<file path="config.mk">
export PLATFORM = asap7
export DESIGN_NAME = decoder_mc
export DESIGN_NICKNAME = d
export VERILOG_FILES = /design/src/rtl/decoder_mc.sv
export SDC_FILE = /design/constraint.sdc
export NUM_CORES = 1
export LEC_CHECK = 0
export BUFFER_PORTS_ARGS = -buffer_cell BUFx2_ASAP7_75t_R
export CAP_MARGIN = 20
export CORE_MARGIN = 1
export CORE_UTILIZATION = 60
export CORNER = BC
export CTS_BUF_LIST = BUFx4_ASAP7_75t_R
export DETAILED_ROUTE_END_ITERATION = 10
export PLACE_DENSITY_LB_ADDON = 0.08
export SLEW_MARGIN = 20
export SYNTH_ARGS = -nofsm -noshare
export SYNTH_HDL_FRONTEND = slang
export SYNTH_SLANG_ARGS = --single-unit
</file>
<file path="constraint.sdc">
# times in ps, capacitances in fF
create_clock -name clk -period 680 [get_ports clk]
set_input_delay 170 -clock clk [delete_from_list [all_inputs] [get_ports clk]]
set_output_delay 170 -clock clk [all_outputs]
set_load 2 [all_outputs]
</file>
<file path="src/rtl/decoder_mc.sv">
// Multi-cycle RV32I main decoder: combinational field decode plus a three-state
// sequencer that stalls the PC across data-memory accesses and holds trap causes.
module decoder_mc #(
  parameter int MEM_TIMEOUT = 16,
  parameter int TO_W        = 8
) (
  input  logic        clk,
  input  logic        rst,
  input  logic [31:0] instr,
  input  logic        instr_valid,
  input  logic        mem_ready,
  input  logic        trap_ack,
  output logic [1:0]  srcA,
  output logic [2:0]  srcB,
  output logic [4:0]  aop,
  output logic [2:0]  memi,
  output logic        mreq,
  output logic        mwe,
  output logic        rfwe,
  output logic        ws,
  output logic        b,
  output logic        jal,
  output logic        jalr,
  output logic        enpc,
  output logic        illegal,
  output logic        bus_err
);

  localparam logic [1:0] S_DECODE   = 2'd0;
  localparam logic [1:0] S_MEM_WAIT = 2'd1;
  localparam logic [1:0] S_TRAP     = 2'd2;

  localparam logic [6:0] OP_R      = 7'h33;
  localparam logic [6:0] OP_IMM    = 7'h13;
  localparam logic [6:0] OP_LOAD   = 7'h03;
  localparam logic [6:0] OP_STORE  = 7'h23;
  localparam logic [6:0] OP_BRANCH = 7'h63;
  localparam logic [6:0] OP_JAL    = 7'h6F;
  localparam logic [6:0] OP_JALR   = 7'h67;
  localparam logic [6:0] OP_LUI    = 7'h37;
  localparam logic [6:0] OP_AUIPC  = 7'h17;

  localparam logic [TO_W-1:0] TO_LAST = TO_W'((MEM_TIMEOUT == 0) ? 0 : MEM_TIMEOUT - 1);

  logic [1:0]      state_reg;
  logic [31:0]     ilat_reg;
  logic [TO_W-1:0] cnt_reg;
  logic            ill_reg;
  logic            berr_reg;

  // In MEM_WAIT the held instruction drives the decoder, not the fetch bus.
  logic [31:0] dw;
  logic [6:0]  opc;
  logic [2:0]  f3;
  logic [6:0]  f7;
  logic        unused_bits;

  assign dw          = (state_reg == S_MEM_WAIT) ? ilat_reg : instr;
  assign opc         = dw[6:0];
  assign f3          = dw[14:12];
  assign f7          = dw[31:25];
  assign unused_bits = ^{dw[24:15], dw[11:7]};

  logic       d_legal;
  logic [1:0] d_srca;
  logic [2:0] d_srcb;
  logic [4:0] d_aop;
  logic [2:0] d_memi;
  logic       d_mreq, d_mwe, d_rfwe, d_ws, d_b, d_jal, d_jalr;

  always_comb begin
    d_legal = 1'b0;
    d_srca  = 2'd0;
    d_srcb  = 3'd0;
    d_aop   = 5'd0;
    d_memi  = 3'd0;
    d_mreq  = 1'b0;
    d_mwe   = 1'b0;
    d_rfwe  = 1'b0;
    d_ws    = 1'b0;
    d_b     = 1'b0;
    d_jal   = 1'b0;
    d_jalr  = 1'b0;
    if (dw[1:0] == 2'b11) begin
      case (opc)
        OP_R: begin
          d_legal = (f7 == 7'h00) || ((f7 == 7'h20) && ((f3 == 3'd0) || (f3 == 3'd5)));
          d_aop   = {2'b00, f7[5], f3};
          d_rfwe  = 1'b1;
        end
        OP_IMM: begin
          d_legal = !((f3 == 3'd1) && (f7 != 7'h00)) &&
                    !((f3 == 3'd5) && (f7 != 7'h00) && (f7 != 7'h20));
          d_srcb  = 3'd1;
          d_aop   = {2'b00, (f3 == 3'd5) & f7[5], f3};
          d_rfwe  = 1'b1;
        end
        OP_LOAD: begin
          d_legal = !((f3 == 3'd3) || (f3 == 3'd6) || (f3 == 3'd7));
          d_srcb  = 3'd1;
          d_memi  = f3;
          d_mreq  = 1'b1;
          d_ws    = 1'b1;
        end
        OP_STORE: begin
          d_legal = (f3 <= 3'd2);
          d_srcb  = 3'd3;
          d_memi  = f3;
          d_mreq  = 1'b1;
          d_mwe   = 1'b1;
        end
        OP_BRANCH: begin
          d_legal = !((f3 == 3'd2) || (f3 == 3'd3));
          d_aop   = {2'b11, f3};
          d_b     = 1'b1;
        end
        OP_JAL: begin
          d_legal = 1'b1;
          d_srca  = 2'd1;
          d_srcb  = 3'd4;
          d_jal   = 1'b1;
          d_rfwe  = 1'b1;
        end
        OP_JALR: begin
          d_legal = (f3 == 3'd0);
          d_srca  = 2'd1;
          d_srcb  = 3'd4;
          d_jalr  = 1'b1;
          d_rfwe  = 1'b1;
        end
        OP_LUI: begin
          d_legal = 1'b1;
          d_srca  = 2'd2;
          d_srcb  = 3'd2;
          d_rfwe  = 1'b1;
        end
        OP_AUIPC: begin
          d_legal = 1'b1;
          d_srca  = 2'd1;
          d_srcb  = 3'd2;
          d_rfwe  = 1'b1;
        end
        default: d_legal = 1'b0;
      endcase
    end
  end

  always_comb begin
    srcA    = 2'd0;
    srcB    = 3'd0;
    aop     = 5'd0;
    memi    = 3'd0;
    mreq    = 1'b0;
    mwe     = 1'b0;
    rfwe    = 1'b0;
    ws      = 1'b0;
    b       = 1'b0;
    jal     = 1'b0;
    jalr    = 1'b0;
    enpc    = 1'b0;
    illegal = ill_reg;
    bus_err = berr_reg;
    case (state_reg)
      S_DECODE: begin
        if (instr_valid) begin
          if (!d_legal) begin
            illegal = 1'b1;
          end else begin
            srcA = d_srca;
            srcB = d_srcb;
            aop  = d_aop;
            memi = d_memi;
            mreq = d_mreq;
            mwe  = d_mwe;
            ws   = d_ws;
            // Memory ops only issue here; write-back and PC advance wait for mem_ready.
            if (!d_mreq) begin
              rfwe = d_rfwe;
              b    = d_b;
              jal  = d_jal;
              jalr = d_jalr;
              enpc = 1'b1;
            end
          end
        end
      end
      S_MEM_WAIT: begin
        srcA = d_srca;
        srcB = d_srcb;
        aop  = d_aop;
        memi = d_memi;
        mreq = d_mreq;
        mwe  = d_mwe;
        ws   = d_ws;
        enpc = mem_ready;
        rfwe = mem_ready & d_ws;
      end
      default: ;
    endcase
  end

  always_ff @(posedge clk or posedge rst) begin
    if (rst) begin
      state_reg <= S_DECODE;
      ilat_reg  <= 32'd0;
      cnt_reg   <= '0;
      ill_reg   <= 1'b0;
      berr_reg  <= 1'b0;
    end else begin
      case (state_reg)
        S_DECODE: begin
          if (instr_valid) begin
            if (!d_legal) begin
              ill_reg   <= 1'b1;
              state_reg <= S_TRAP;
            end else if (d_mreq) begin
              ilat_reg  <= instr;
              cnt_reg   <= '0;
              state_reg <= S_MEM_WAIT;
            end
          end
        end
        S_MEM_WAIT: begin
          // Completion takes priority over an expiring timeout.
          if (mem_ready) begin
            state_reg <= S_DECODE;
          end else begin
            cnt_reg <= cnt_reg + 1'b1;
            if ((MEM_TIMEOUT != 0) && (cnt_reg == TO_LAST)) begin
              berr_reg  <= 1'b1;
              state_reg <= S_TRAP;
            end
          end
        end
        S_TRAP: begin
          if (trap_ack) begin
            ill_reg   <= 1'b0;
            berr_reg  <= 1'b0;
            state_reg <= S_DECODE;
          end
        end
        default: state_reg <= S_DECODE;
      endcase
    end
  end

endmodule

</file>
<file path="asap7_excerpts/config.mk">
# Excerpt of asap7/config.mk
# The design's config.mk overrides what is set with ?=.
export DONT_USE_CELLS          = *x1p*_ASAP7* *xp*_ASAP7*
export DONT_USE_CELLS          += SDF* ICG*
export PLACE_DENSITY ?= 0.60
export MIN_ROUTING_LAYER       ?= M2
export MIN_CLK_ROUTING_LAYER   ?= M4
export MAX_ROUTING_LAYER       ?= M7
</file>
<file path="asap7_excerpts/tech.lef">
# Excerpt of asap7/lef/asap7_tech_1x_201209.lef
LAYER M1
  TYPE ROUTING ;
  DIRECTION VERTICAL ;
  PITCH 0.036 ;
  WIDTH 0.018 ;
END M1
LAYER M2
  TYPE ROUTING ;
  DIRECTION HORIZONTAL ;
  WIDTH 0.018 ;
  PITCH 0.045 0.036 ;
END M2
LAYER M3
  TYPE ROUTING ;
  DIRECTION VERTICAL ;
  PITCH 0.036 ;
  WIDTH 0.018 ;
END M3
LAYER M4
  TYPE ROUTING ;
  DIRECTION HORIZONTAL ;
  PITCH 0.048 ;
  WIDTH 0.024 ;
END M4
LAYER M5
  TYPE ROUTING ;
  DIRECTION VERTICAL ;
  PITCH 0.048 ;
  WIDTH 0.024 ;
END M5
LAYER M6
  TYPE ROUTING ;
  DIRECTION HORIZONTAL ;
  PITCH 0.064 ;
  WIDTH 0.032 ;
END M6
LAYER M7
  TYPE ROUTING ;
  DIRECTION VERTICAL ;
  PITCH 0.064 ;
  WIDTH 0.032 ;
  TYPE ROUTING ;
  DIRECTION VERTICAL ;
END M7
# Excerpt of asap7/lef/asap7sc7p5t_28_R_1x_220121a.lef
SITE asap7sc7p5t
  CLASS CORE ;
  SIZE 0.054 BY 0.270 ;
END asap7sc7p5t
</file>
<file path="asap7_excerpts/setRC.tcl">
# Excerpt of asap7/setRC.tcl
# Resistance in kohm and capacitance in fF, per um of wire. Final timing uses extracted values instead.
set_layer_rc -layer M2 -resistance 4.62311E-02 -capacitance 1.84542E-01
set_layer_rc -layer M3 -resistance 3.63251E-02 -capacitance 1.53955E-01
set_layer_rc -layer M4 -resistance 2.03083E-02 -capacitance 1.89434E-01
set_layer_rc -layer M5 -resistance 1.93005E-02 -capacitance 1.71593E-01
set_layer_rc -layer M6 -resistance 1.18619E-02 -capacitance 1.76146E-01
set_layer_rc -layer M7 -resistance 1.25311E-02 -capacitance 1.47030E-01
set_wire_rc -signal -resistance 3.23151E-02 -capacitance 1.73323E-01
set_wire_rc -clock -resistance 5.13971E-02 -capacitance 1.44549E-01
</file>
<file path="asap7_excerpts/cells.lib">
/* An excerpt, not the whole library; the values are those that the flow read. Cells: for some kinds
   of gate, the type with the most instances after synthesis of the first run. It also covers part
   of the worst setup path after synthesis of the first run. Delay tables are given for some arcs of
   that path, cut to the rows and columns near its slews and loads. Where several tables fit an
   arc's edges, the slowest sets its delay; tables that set no delay on this path are left out.
   Further tables are examples, with their first few index points only. All files have the units and
   conditions of the first. Other cells, attributes and tables are omitted. */
/* asap7/lib/NLDM/asap7sc7p5t_AO_RVT_FF_nldm_211120.lib.gz */
library (asap7sc7p5t_AO_RVT_FF_nldm_211120) {
  delay_model : table_lookup;
  capacitive_load_unit (1,ff);
  leakage_power_unit : "1pW";
  time_unit : "1ps";
  voltage_unit : "1V";
  nom_temperature : 0;
  nom_voltage : 0.77;
  operating_conditions (PVT_0P77V_0C) {
    process : 1;
    temperature : 0;
    voltage : 0.77;
  }
  lu_table_template (delay_template_7x7_x1) {
    variable_1 : input_net_transition;
    variable_2 : total_output_net_capacitance;
  }
  power_lut_template (power_template_7x7_x1) {
    variable_1 : input_transition_time;
    variable_2 : total_output_net_capacitance;
  }
  cell (AO21x1_ASAP7_75t_R) {
    area : 0.08748;
    leakage_power () {
      value : 82.0151;
    }
    pin (Y) {
      direction : output;
      function : "(A1 * A2) + (B)";
      internal_power () {
        related_pin : "B";
        when : "(!A1 * !A2)";
        rise_power (power_template_7x7_x1) {
          index_1 ("5, 10");
          index_2 ("0.72, 1.44");
          values ( \
            "0.124563, 0.130423", \
            "0.118582, 0.123404" \
          );
        }
      }
    }
    pin (A1) {
      direction : input;
      capacitance : 0.620008;
    }
    pin (A2) {
      direction : input;
      capacitance : 0.634173;
    }
    pin (B) {
      direction : input;
      capacitance : 0.634463;
    }
  }
  cell (AO21x2_ASAP7_75t_R) {
    area : 0.10206;
    pin (Y) {
      direction : output;
      function : "(A1 * A2) + (B)";
      timing () {
        related_pin : "B";
        timing_sense : positive_unate;
        timing_type : combinational;
        when : "(!A1 * A2)";
        cell_fall (delay_template_7x7_x1) {
          index_1 ("5, 10, 20");
          index_2 ("1.44, 2.88, 5.76");
          values ( \
            "18.1785, 20.662, 24.7912", \
            "19.3055, 21.7976, 25.9234", \
            "21.5549, 24.0298, 28.1465" \
          );
        }
      }
    }
    pin (A1) {
      direction : input;
      capacitance : 0.619635;
    }
    pin (A2) {
      direction : input;
      capacitance : 0.635558;
    }
    pin (B) {
      direction : input;
      capacitance : 0.635811;
    }
  }
  cell (AO32x1_ASAP7_75t_R) {
    area : 0.11664;
    pin (Y) {
      direction : output;
      function : "(A1 * A2 * A3) + (B1 * B2)";
      timing () {
        related_pin : "B1";
        timing_sense : positive_unate;
        timing_type : combinational;
        when : "(A1 * A2 * !A3 * B2)";
        cell_fall (delay_template_7x7_x1) {
          index_1 ("5, 10, 20");
          index_2 ("0.72, 1.44, 2.88");
          values ( \
            "20.4311, 22.8672, 26.9813", \
            "21.7358, 24.1981, 28.2935", \
            "24.8288, 27.2882, 31.3918" \
          );
        }
      }
    }
    pin (A1) {
      direction : input;
      capacitance : 0.555933;
    }
    pin (A2) {
      direction : input;
      capacitance : 0.469737;
    }
    pin (A3) {
      direction : input;
      capacitance : 0.517448;
    }
    pin (B1) {
      direction : input;
      capacitance : 0.485909;
    }
    pin (B2) {
      direction : input;
      capacitance : 0.443089;
    }
  }
  cell (AOI22x1_ASAP7_75t_R) {
    area : 0.1458;
    pin (Y) {
      direction : output;
      function : "(!A1 * !B1) + (!A1 * !B2) + (!A2 * !B1) + (!A2 * !B2)";
      timing () {
        related_pin : "B2";
        timing_sense : negative_unate;
        timing_type : combinational;
        when : "(!A1 * !A2 * B1)";
        cell_fall (delay_template_7x7_x1) {
          index_1 ("10, 20, 40");
          index_2 ("2.88, 5.76, 11.52");
          values ( \
            "13.3641, 19.149, 30.6795", \
            "16.3962, 22.2196, 33.6441", \
            "20.8944, 28.0035, 40.007" \
          );
        }
      }
    }
    pin (A1) {
      direction : input;
      capacitance : 1.19891;
    }
    pin (A2) {
      direction : input;
      capacitance : 1.33496;
    }
    pin (B1) {
      direction : input;
      capacitance : 1.10319;
    }
    pin (B2) {
      direction : input;
      capacitance : 1.24856;
    }
  }
}
/* asap7/lib/NLDM/asap7sc7p5t_INVBUF_RVT_FF_nldm_220122.lib.gz */
library (asap7sc7p5t_INVBUF_RVT_FF_nldm_211120) {
  lu_table_template (delay_template_7x7_x1) {
    variable_1 : input_net_transition;
    variable_2 : total_output_net_capacitance;
  }
  cell (BUFx6f_ASAP7_75t_R) {
    area : 0.1458;
    pin (Y) {
      direction : output;
      function : "A";
      timing () {
        related_pin : "A";
        timing_sense : positive_unate;
        timing_type : combinational;
        cell_fall (delay_template_7x7_x1) {
          index_1 ("5, 10, 20, 40");
          index_2 ("2.88, 5.76, 11.52");
          values ( \
            "11.6621, 13.293, 16.0337", \
            "13.3651, 14.9841, 17.745", \
            "16.4406, 18.0847, 20.795", \
            "20.8547, 22.59, 25.426" \
          );
        }
      }
    }
    pin (A) {
      direction : input;
      capacitance : 1.33316;
    }
  }
  cell (INVx1_ASAP7_75t_R) {
    area : 0.04374;
    leakage_power () {
      value : 32.6162;
    }
    pin (Y) {
      direction : output;
      function : "!A";
    }
    pin (A) {
      direction : input;
      capacitance : 0.683716;
    }
  }
}
/* asap7/lib/NLDM/asap7sc7p5t_SIMPLE_RVT_FF_nldm_211120.lib.gz */
library (asap7sc7p5t_SIMPLE_RVT_FF_nldm_250407) {
  lu_table_template (delay_template_7x7) {
    variable_1 : input_net_transition;
    variable_2 : total_output_net_capacitance;
  }
  cell (AND3x4_ASAP7_75t_R) {
    area : 0.20412;
    pin (Y) {
      direction : output;
      function : "(A * B * C)";
      timing () {
        related_pin : "A";
        timing_sense : positive_unate;
        timing_type : combinational;
        cell_fall (delay_template_7x7) {
          index_1 ("20, 40, 80");
          index_2 ("2.88, 5.76");
          values ( \
            "21.9966, 24.4454", \
            "27.5416, 30.0981", \
            "35.4011, 38.1602" \
          );
        }
      }
    }
    pin (A) {
      direction : input;
      capacitance : 1.08526;
    }
    pin (B) {
      direction : input;
      capacitance : 1.04071;
    }
    pin (C) {
      direction : input;
      capacitance : 1.07619;
    }
  }
  cell (OR2x2_ASAP7_75t_R) {
    area : 0.08748;
    pin (Y) {
      direction : output;
      function : "(A) + (B)";
      timing () {
        related_pin : "A";
        timing_sense : positive_unate;
        timing_type : combinational;
        cell_rise (delay_template_7x7) {
          index_1 ("5, 10, 20");
          index_2 ("1.44, 2.88, 5.76");
          values ( \
            "14.2837, 16.639, 20.7911", \
            "15.8444, 18.1936, 22.3534", \
            "18.7859, 21.135, 25.2838" \
          );
        }
      }
    }
    pin (A) {
      direction : input;
      capacitance : 0.574119;
    }
    pin (B) {
      direction : input;
      capacitance : 0.572042;
    }
  }
}
/* asap7/lib/NLDM/asap7sc7p5t_SEQ_RVT_FF_nldm_220123.lib */
library (asap7sc7p5t_SEQ_RVT_FF_nldm_220123) {
  power_lut_template (passive_power_template_7x1) {
    variable_1 : input_transition_time;
  }
  cell (DFFASRHQNx1_ASAP7_75t_R) {
    area : 0.37908;
    leakage_power () {
      value : 190.671;
    }
    pin (QN) {
      direction : output;
      function : "IQN";
    }
    pin (CLK) {
      direction : input;
      capacitance : 0.503152;
      internal_power () {
        when : "(!D * !RESETN * !SETN * !QN)";
        rise_power (passive_power_template_7x1) {
          index_1 ("5, 10, 20");
          values ( \
            "0.3345, 0.32966, 0.324972" \
          );
        }
      }
    }
    pin (D) {
      direction : input;
      capacitance : 0.623429;
    }
    pin (RESETN) {
      direction : input;
      capacitance : 0.802909;
    }
    pin (SETN) {
      direction : input;
      capacitance : 1.16446;
    }
    ff (IQN,IQNN) {
      clear : "!SETN";
      clocked_on : "CLK";
      next_state : "!D";
      preset : "!RESETN";
    }
  }
}
</file>
Cells and area after synthesis of the first run, for the excerpt's cell types
{ "synth_cells_by_type": {"columns": ["cell", "count", "area_um2"], "rows": [
  ["AO21x1", 33, 2.887],
  ["INVx1", 30, 1.312],
  ["DFFASRHQNx1", 29, 10.993],
  ["BUFx6f", 5, 0.729],
  ["AO32x1", 5, 0.583],
  ["AO21x2", 5, 0.510],
  ["OR2x2", 3, 0.262],
  ["AOI22x1", 2, 0.292],
  ["AND3x4", 1, 0.204],
  ["other types (23)", 142, 13.880],
  ["all cells", 255, 31.653]
]} }

Slew, load and delay along the worst setup path after synthesis of the first run
OpenSTA, ideal clock, no wires.
{ "synth_path_start": {"path_kind": "in2out", "port_arrival_ps": 170.0} }
{ "synth_path_arcs": {"columns": ["cell", "pins", "edge_in_out", "input_slew_ps", "fanout", "load_fF", "arc_delay_ps"], "rows": [
  ["OR2x2", "A to Y", "rise to rise", 0.0, 1, 0.63, 11.4],
  ["AO21x1", "B to Y", "rise to rise", 5.6, 1, 1.23, 12.0],
  ["AOI22x1", "B2 to Y", "rise to fall", 10.9, 7, 5.60, 19.1],
  ["AND3x4", "A to Y", "fall to fall", 32.3, 5, 2.85, 25.4],
  ["AO32x1", "B2 to Y", "fall to fall", 8.8, 1, 0.61, 21.7],
  ["OR4x1", "B to Y", "fall to fall", 8.2, 1, 1.33, 26.8],
  ["BUFx6f", "A to Y", "fall to fall", 13.1, 10, 8.07, 17.1],
  ["AO32x1", "B1 to Y", "fall to fall", 10.4, 1, 1.33, 23.9],
  ["BUFx6f", "A to Y", "fall to fall", 11.9, 5, 4.37, 14.8],
  ["AO21x2", "B to Y", "fall to fall", 7.2, 1, 2.00, 19.6]
]} }
{ "synth_capture": {"arrival_time_ps": 361.8, "t_required_ps": 510.0, "path_slack_ps": 148.2} }

==> results of run 1 <==
## worst reg2reg max path: stages, from the launching register on
cell	delay, ps
DFFASRHQNx1	89
INVx2	38
OR4x1	25
AOI22x1	22
AND3x4	28
AO32x1	23
OR4x1	42
BUFx3	30
NAND2x2	31
OA21x2	25
## Yosys cell counts
master       count
BUFx2            5
AO22x1           1
NOR2x1           9
DFFASRHQNx1     29
AND4x1          13
AND2x2          21
TIEHIx1          1
OR5x1            1
BUFx3            3
NAND2x1          9
AOI21x1          2
AO21x1          33
AOI221x1         1
OR2x2            3
AOI22x1          2
AND3x1          18
AO221x1          3
OR3x1           10
OR4x1           10
NOR3x1           1
INVx5            1
INVx2            1
AO32x1           5
OA21x2          20
AO21x2           5
INVx1           30
NAND2x2          3
OAI21x1          7
AND2x4           1
AND5x1           1
BUFx6f           5
AND3x4           1
## per-layer routing
metal,GRT usage (%),vias up,wire length [um]
M5,2.81,0,20
M6,0,0,0
M1,-,1006,-
M3,16.6,147,289
M7,0,-,0
M2,20.8,1334,243
M4,2.55,26,55
## power by group through the flow
| stage | registers (mW) | clock network (mW) | logic (mW) |
|---|---|---|---|
| 2_1_floorplan | 0.0489 | 0 | 0.0212 |
| 3_3_place_gp | 0.0514 | 0 | 0.0241 |
| 3_5_place_dp | 0.0514 | 0 | 0.0243 |
| 4_1_cts | 0.0503 | 0.0425 | 0.0243 |
| 5_1_grt | 0.0506 | 0.0444 | 0.0256 |
| 6_report | 0.0503 | 0.0422 | 0.0245 |
## through the flow
stage / total power [mW] / worst slack (ps) / util [%]
after CTS: 0.117 / 111 / 73.0
after floorplan: 0.0702 / 148 / -
after global routing: 0.121 / 105 / 73.0
after detailed placement: 0.0757 / 111 / 71.7
final: 0.117 / 109 / 73.0
after global placement: 0.0754 / 112 / 71.7
## logic make-up (layout without fill, tap and decap cells)
group,Yosys count,in the layout,share of synthesized area (%)
other,1,29,0.138
buffers and inverters,45,85,8.94
DFF,29,29,34.7
and+or+nand+nor,101,101,30.5
AOI/OAI and AO/OA,79,79,25.7
## area by class of cell
class                           instances  area [sq um]  share of cell area (%)
Clock inverter                          2         0.146                   0.393
Tie cell                               29          1.27                    3.42
Tap cell                               52          1.52                    4.09
Inverter                               32          1.47                    3.97
Multi-Input combinational cell        180          17.8                    48.0
Clock buffer                            5         0.510                    1.38
Timing Repair Buffer                   46          3.38                    9.12
Sequential cell                        29          11.0                    29.6
## placed cells by master, fill, tap and decap left out, types with 2 or more instances in the layout
cell type / netlist / layout
TIEHIx1: 1 / 29
AND2x2: 21 / 21
NAND2x1: 9 / 9
AO32x1: 5 / 5
OR3x1: 10 / 10
OR4x1: 10 / 10
OA21x2: 20 / 20
AND3x1: 18 / 18
INVx2: 1 / 2
OR2x2: 3 / 3
BUFx3: 3 / 2
INVx1: 30 / 30
OAI21x1: 7 / 7
BUFx2: 5 / 44
AO221x1: 3 / 3
AND4x1: 13 / 13
AO21x1: 33 / 33
DFFASRHQNx1: 29 / 29
AOI22x1: 2 / 2
NOR2x1: 9 / 9
AO21x2: 5 / 5
NAND2x2: 3 / 3
BUFx4: 0 / 5
AOI21x1: 2 / 2
## how the worst max path moves through the flow
stage	slack, ps	depth (start not counted)	to
2_1_floorplan	148	10	srcB[0]
3_3_place_gp	112	10	srcB[0]
3_5_place_dp	111	10	srcB[0]
4_1_cts	111	10	srcB[0]
5_1_grt	105	10	srcB[0]
6_report	109	10	srcB[0]
==> key figures, run 1 <==
Floorplanning
  • Std cell rows: 26
  • Core ar.: 50.8 sq um
  • Die height: 9.26 um
  • # IOs: 60
  • Die ar.: 85.8 sq um
  • Initial Utilization: 62.3%
  • Die X: 9.26 um

STA
  • Final Slew Violations: 0
  • Period utilization: 84.0%
  • Setup TNS: 0 ps
  • Final setup viols: 0
  • Max Freq: 1.75 GHz
  • Final Hold Slack: 37.9 ps
  • Worst Max-Slew Pin Slew: 171 ps
  • RSZ-0062 raised after global routing: false
  • Period minus WS final: 571 ps
  • Final Hold Fails: 0
  • Clk_skew: 2.35 ps
  • Max-slew headroom: 46.7%

Run
  • Max Cap Viol: 0

Synthesis
  • Sequential cell area fraction in the yosys report: 34.7%
  • Yosys warns: 1
  • Synth cell types: 32
  • Largest cells by area after synthesis: DFFASRHQNx1 (35%), AO21x1 (9.1%), OA21x2 (6.4%)
  • Netlist Area Pre-Place: 31.7 sq um
  • Synth Instances: 255
  • Largest area contributor in the netlist: DFFASRHQNx1
  • Avg Inst Size Synth: 0.124 sq um
  • Top cell type's share of synthesized area: 34.7%
  • #FFs+latches synth: 29

Worst setup path
  • Internal reg-to-reg setup slack: 313 ps
  • Crit path max fanout: 8
  • RR Endpoint: ilat_reg[5]$_DFFE_PP0P_
  • Crit Path Class: primary input to primary output
  • Crit-path leading delay family: compound AO/OA/AOI/OAI gates
  • Critical path cell sequence: BUFx2, OR2x2, AO21x1, AOI22x1, AND3x4, AO32x1, OR4x1, AO32x1, AO21x2, BUFx2
  • CP max stage delay: 42 ps
  • Worst R2R Start: state_reg[1]$_DFFE_PP0P_
  • Critical path endpoint category: primary output
  • Worst path arrival time: 401 ps
  • Req. time, crit path: 510 ps
  • Critical Path Start Type: primary input
  • Slowest CP cell: OR4x1
  • WP buf/inv: 2
  • Critical Path Source: instr[3]
  • Reg2reg path depth: 9

Worst hold path
  • Hold Startpoint: ilat_reg[1]$_DFFE_PP0P_
  • Worst hold path type: register to register
  • Min-Delay Endpoint: ilat_reg[1]$_DFFE_PP0P_
  • Worst Hold Depth: 1

Detailed routing
  • Final ANT Viol Nets: 0
  • Vias: 2,513
  • Drt first pass iters: 3
  • DR vias/cell: 6.70
  • DRC Markers: 0
  • DR WL/cell: 1.62 um
  • Total wire length: 609 um
  • Initial DRC count: 85

Power and ir drop
  • Pwr dens: 3160 mW/mm^2
  • Sequential Power Share: 43.0%
  • P_leak: 21.1 nW
  • Combinational Power Share: 20.9%
  • Switching part of the total: 35.8%
  • Clock share of power: 36.1%
  • Internal power: 0.0751 mW
  • Worst VDD drop: 1.19 mV
  • Switch Pwr: 0.0419 mW

Placement
  • Routability Congestion: 0.559
  • Post-placement cell area: 36.4 sq um
  • Port bufs: 44
  • Placed cells: 368
  • DP HPWL: 474 um

Global route
  • First-pass GRT wire length: 981 um
  • GRT overflow: 0
  • Vias in the first global route: 2,269
  • Gr usage total: 8.73%
  • Pin count of the biggest net entering global routing: 30

CTS
  • Clk Latency, worst-skew pair: 40 ps
  • H-tree levels: 2
  • CTS tree: built
  • CTS buffer count: 5
  • Root Buffer: BUFx4
  • Post_cts resized: 0
  • Postcts setup bufs: 0
  • Worst-path clk slew: 14 ps
  • # hold bufs at CTS: 0
  • Max Root-Sink Buffers: 2
  • Sink Count: 29

Cells and area
  • Max reg flops: 17
  • # fillers: 297
  • Final instance area: 37.1 sq um
  • Fin cells: 375
  • # diodes: 0
  • Area grow syn2layout: 17.1%
  • Final net count: 360
  • Share of post-route cells with drive strength above 1: 33.7%

Status
  • Status: finished, final reports clean
No activity file was read; power rests on OpenSTA's default activity.
==> inputs of run 2 (changes only) <==
--- a/config.mk
+++ b/config.mk
@@ -5,10 +5,11 @@
 export SDC_FILE = /design/constraint.sdc
 export NUM_CORES = 1
 export LEC_CHECK = 0
+export ABC_AREA = 1
 export BUFFER_PORTS_ARGS = -buffer_cell BUFx2_ASAP7_75t_R
 export CAP_MARGIN = 20
 export CORE_MARGIN = 1
-export CORE_UTILIZATION = 60
+export CORE_UTILIZATION = 53
 export CORNER = BC
 export CTS_BUF_LIST = BUFx4_ASAP7_75t_R
 export DETAILED_ROUTE_END_ITERATION = 10
==> constraint.sdc (replaced) <==
# times in ps, capacitances in fF
create_clock -name clk -period 515 [get_ports clk]
set_input_delay 128.75 -clock clk [delete_from_list [all_inputs] [get_ports clk]]
set_output_delay 128.75 -clock clk [all_outputs]
set_load 2 [all_outputs]
==> run 2 against run 1 <==
Effect of this change: utilization down 11 points; combinational power rose to 3.7 times the previous value; sequential share of layout area down 6.1 points; routed wire length up 18%; clock skew up 0.22 ps; critical path depth up 4; cell count up 23%; first-iteration DRC count down 25%; synthesized cell count up 25%; sequential power up 66%; critical path type is now register to primary output; critical endpoint is now aop[0]; highest routed layer unchanged.
==> key figures, run 2 <==
Global route
  • Gr usage total: 8.13%
  • Pin count of the biggest net entering global routing: 30
  • GRT overflow: 0
  • First-pass GRT wire length: 1.19 mm
  • Vias in the first global route: 2,663

Detailed routing
  • DR vias/cell: 6.13
  • Initial DRC count: 64
  • DRC Markers: 0
  • Drt first pass iters: 4
  • DR WL/cell: 1.56 um
  • Vias: 2,821
  • Final ANT Viol Nets: 0
  • Total wire length: 716 um

Floorplanning
  • Initial Utilization: 54.2%
  • Die height: 10.8 um
  • Die ar.: 116 sq um
  • Std cell rows: 32
  • Die X: 10.8 um
  • # IOs: 60
  • Core ar.: 75.1 sq um

Worst setup path
  • Slowest CP cell: DFFASRHQNx1
  • CP max stage delay: 53 ps
  • Critical Path Start Type: register
  • Worst path arrival time: 362 ps
  • Crit path max fanout: 13
  • Critical path endpoint category: primary output
  • Req. time, crit path: 386 ps
  • Crit Path Class: register to primary output
  • Critical path cell sequence: BUFx3, NOR2x2, NAND2x1, NAND2x2, INVx1, NOR2x1, OAI21x1, NAND2x1, AOI21x1, AOI21x1, OAI21x1, BUFx6f, NOR3x1, BUFx2

Placement
  • Post-placement cell area: 45.7 sq um
  • Placed cells: 450
  • Routability Congestion: 0.581
  • Post-placement setup slack: 26.9 ps
  • DP HPWL: 582 um
  • Port bufs: 44

Synthesis
  • Async SR Flop Fraction: 100%
  • Sequential cell area fraction in the yosys report: 27.0%
  • Yosys warns: 1
  • Netlist Area Pre-Place: 40.7 sq um
  • Largest cells by area after synthesis: DFFASRHQNx1 (27%), NAND2x1 (12%), OAI21x1 (11%)
  • Primary FF master, synth: DFFASRHQNx1
  • Largest area contributor in the netlist: DFFASRHQNx1
  • Synth Instances: 320
  • Top cell type's share of synthesized area: 27.0%
  • #FFs+latches synth: 29
  • Avg Inst Size Synth: 0.127 sq um
  • Post-synth top cells: NAND2x1 (57), NOR2x1 (46), INVx1 (40)
  • Synth cell types: 31
  • Count leader, synth: NAND2x1

Status
  • Status: finished, final reports clean

STA
  • Max-slew headroom: 42.7%
  • Final setup viols: 0
  • Max Freq: 2.04 GHz
  • Period utilization: 95.2%
  • Final Hold Fails: 0
  • Worst Max-Slew Pin Slew: 183 ps
  • Setup TNS: 0 ps
  • Period minus WS final: 490 ps
  • Final Slew Violations: 0
  • RSZ-0062 raised after global routing: false
  • Setup WS post-layout: 24.5 ps
  • Clk_skew: 2.57 ps

Cells and area
  • Commonest non-fill, non-tap cell in the layout: NAND2x1
  • Final instance area: 46.6 sq um
  • Area grow syn2layout: 14.5%
  • Share of post-route cells with drive strength above 1: 24.5%
  • Commonest non-fill, non-tap cells in the layout: NAND2x1 (57), NOR2x1 (46), BUFx2 (44), INVx1 (40), OAI21x1 (38)
  • Max reg flops: 17
  • # diodes: 0
  • Fin cells: 460
  • # fillers: 466
  • Final net count: 432

Power and ir drop
  • P_leak: 26.3 nW
  • Pwr dens: 4980 mW/mm^2
  • Worst VDD drop: 1.60 mV

CTS
  • Root Buffer: BUFx4
  • Sink Count: 29
  • # hold bufs at CTS: 0
  • Max Root-Sink Buffers: 2
  • CTS tree: built
  • CTS buffer count: 5
  • H-tree levels: 2
  • Clk Latency, worst-skew pair: 41 ps
  • Worst-path clk slew: 16 ps

Worst hold path
  • Worst hold path type: register to register

Run
  • Max Cap Viol: 0
run 2: area by class of cell:
cell class	count	area, sq um	area share (%)
Sequential cell	29	11.0	23.6
Clock buffer	5	0.510	1.09
Tap cell	64	1.87	4.00
Timing Repair Buffer	50	3.79	8.13
Tie cell	29	1.27	2.72
Clock inverter	3	0.204	0.438
Inverter	43	2.00	4.28
Multi-Input combinational cell	237	26.0	55.8
run 2: logic make-up after synthesis:
family                    synth area share, %
other                                   0.107
and+or+nand+nor                          45.1
xor gates and xnor gates                0.788
AOI/OAI and AO/OA                        17.9
buffers and inverters                    9.06
DFF                                      27.0
run 2: final timing paths:
check | from | endpoint | slack, ps | depth (start not counted)
max in group asynchronous | rst | ilat_reg[1]$_DFFE_PP0P_ | 353 | 2
min in group asynchronous | rst | cnt_reg[6]$_DFFE_PP0P_ | 133 | 2
max reg2reg | state_reg[0]$_DFFE_PP0P_ | ilat_reg[5]$_DFFE_PP0P_ | 144 | 14
max | state_reg[0]$_DFFE_PP0P_ | aop[0] | 25 | 14
min reg2reg | ilat_reg[25]$_DFFE_PP0P_ | ilat_reg[25]$_DFFE_PP0P_ | 38 | 1
min | ilat_reg[25]$_DFFE_PP0P_ | ilat_reg[25]$_DFFE_PP0P_ | 38 | 1
run 2: routing by layer:
layer	GRT usage (%)	share of wire, %	routed length, um
M7	0	0	0
M6	0	0	0
M5	2.46	3.8	27
M4	2.33	6.8	49
M3	17.2	51	367
M2	17.5	38	271
run 2: worst max-delay path: cells and delay by family, from the launching register on:
family          cells  cell delay (ps)
compound gates      4               65
simple gates        6              105
flops               1               53
buf+inv             4               90
run 2: stage by stage:
stage	power, mW	hold slack, ps	utilization, %
3_5_place_dp	0.173	37.8	60.8
6_report	0.232	37.6	62.1
2_1_floorplan	0.160	35.9	-
4_1_cts	0.231	38.0	61.8
3_3_place_gp	0.172	37.6	60.8
5_1_grt	0.240	38.8	62.1
run 2: power by group:
| group | switching [mW] | total [mW] | leakage, nW | internal (mW) |
|---|---|---|---|---|
| clock network | 0.0331 | 0.0588 | 0.511 | 0.0257 |
| logic | 0.0602 | 0.0900 | 22.3 | 0.0298 |
| registers | 0.00712 | 0.0834 | 3.47 | 0.0763 |
run 2: timing repair:
| action | 4_1_cts | 5_1_grt |
|---|---|---|
| setup buffers | 0 | 2 |
| resized for setup | 0 | 0 |
| endpoints found under the setup margin | 0 | 8 |
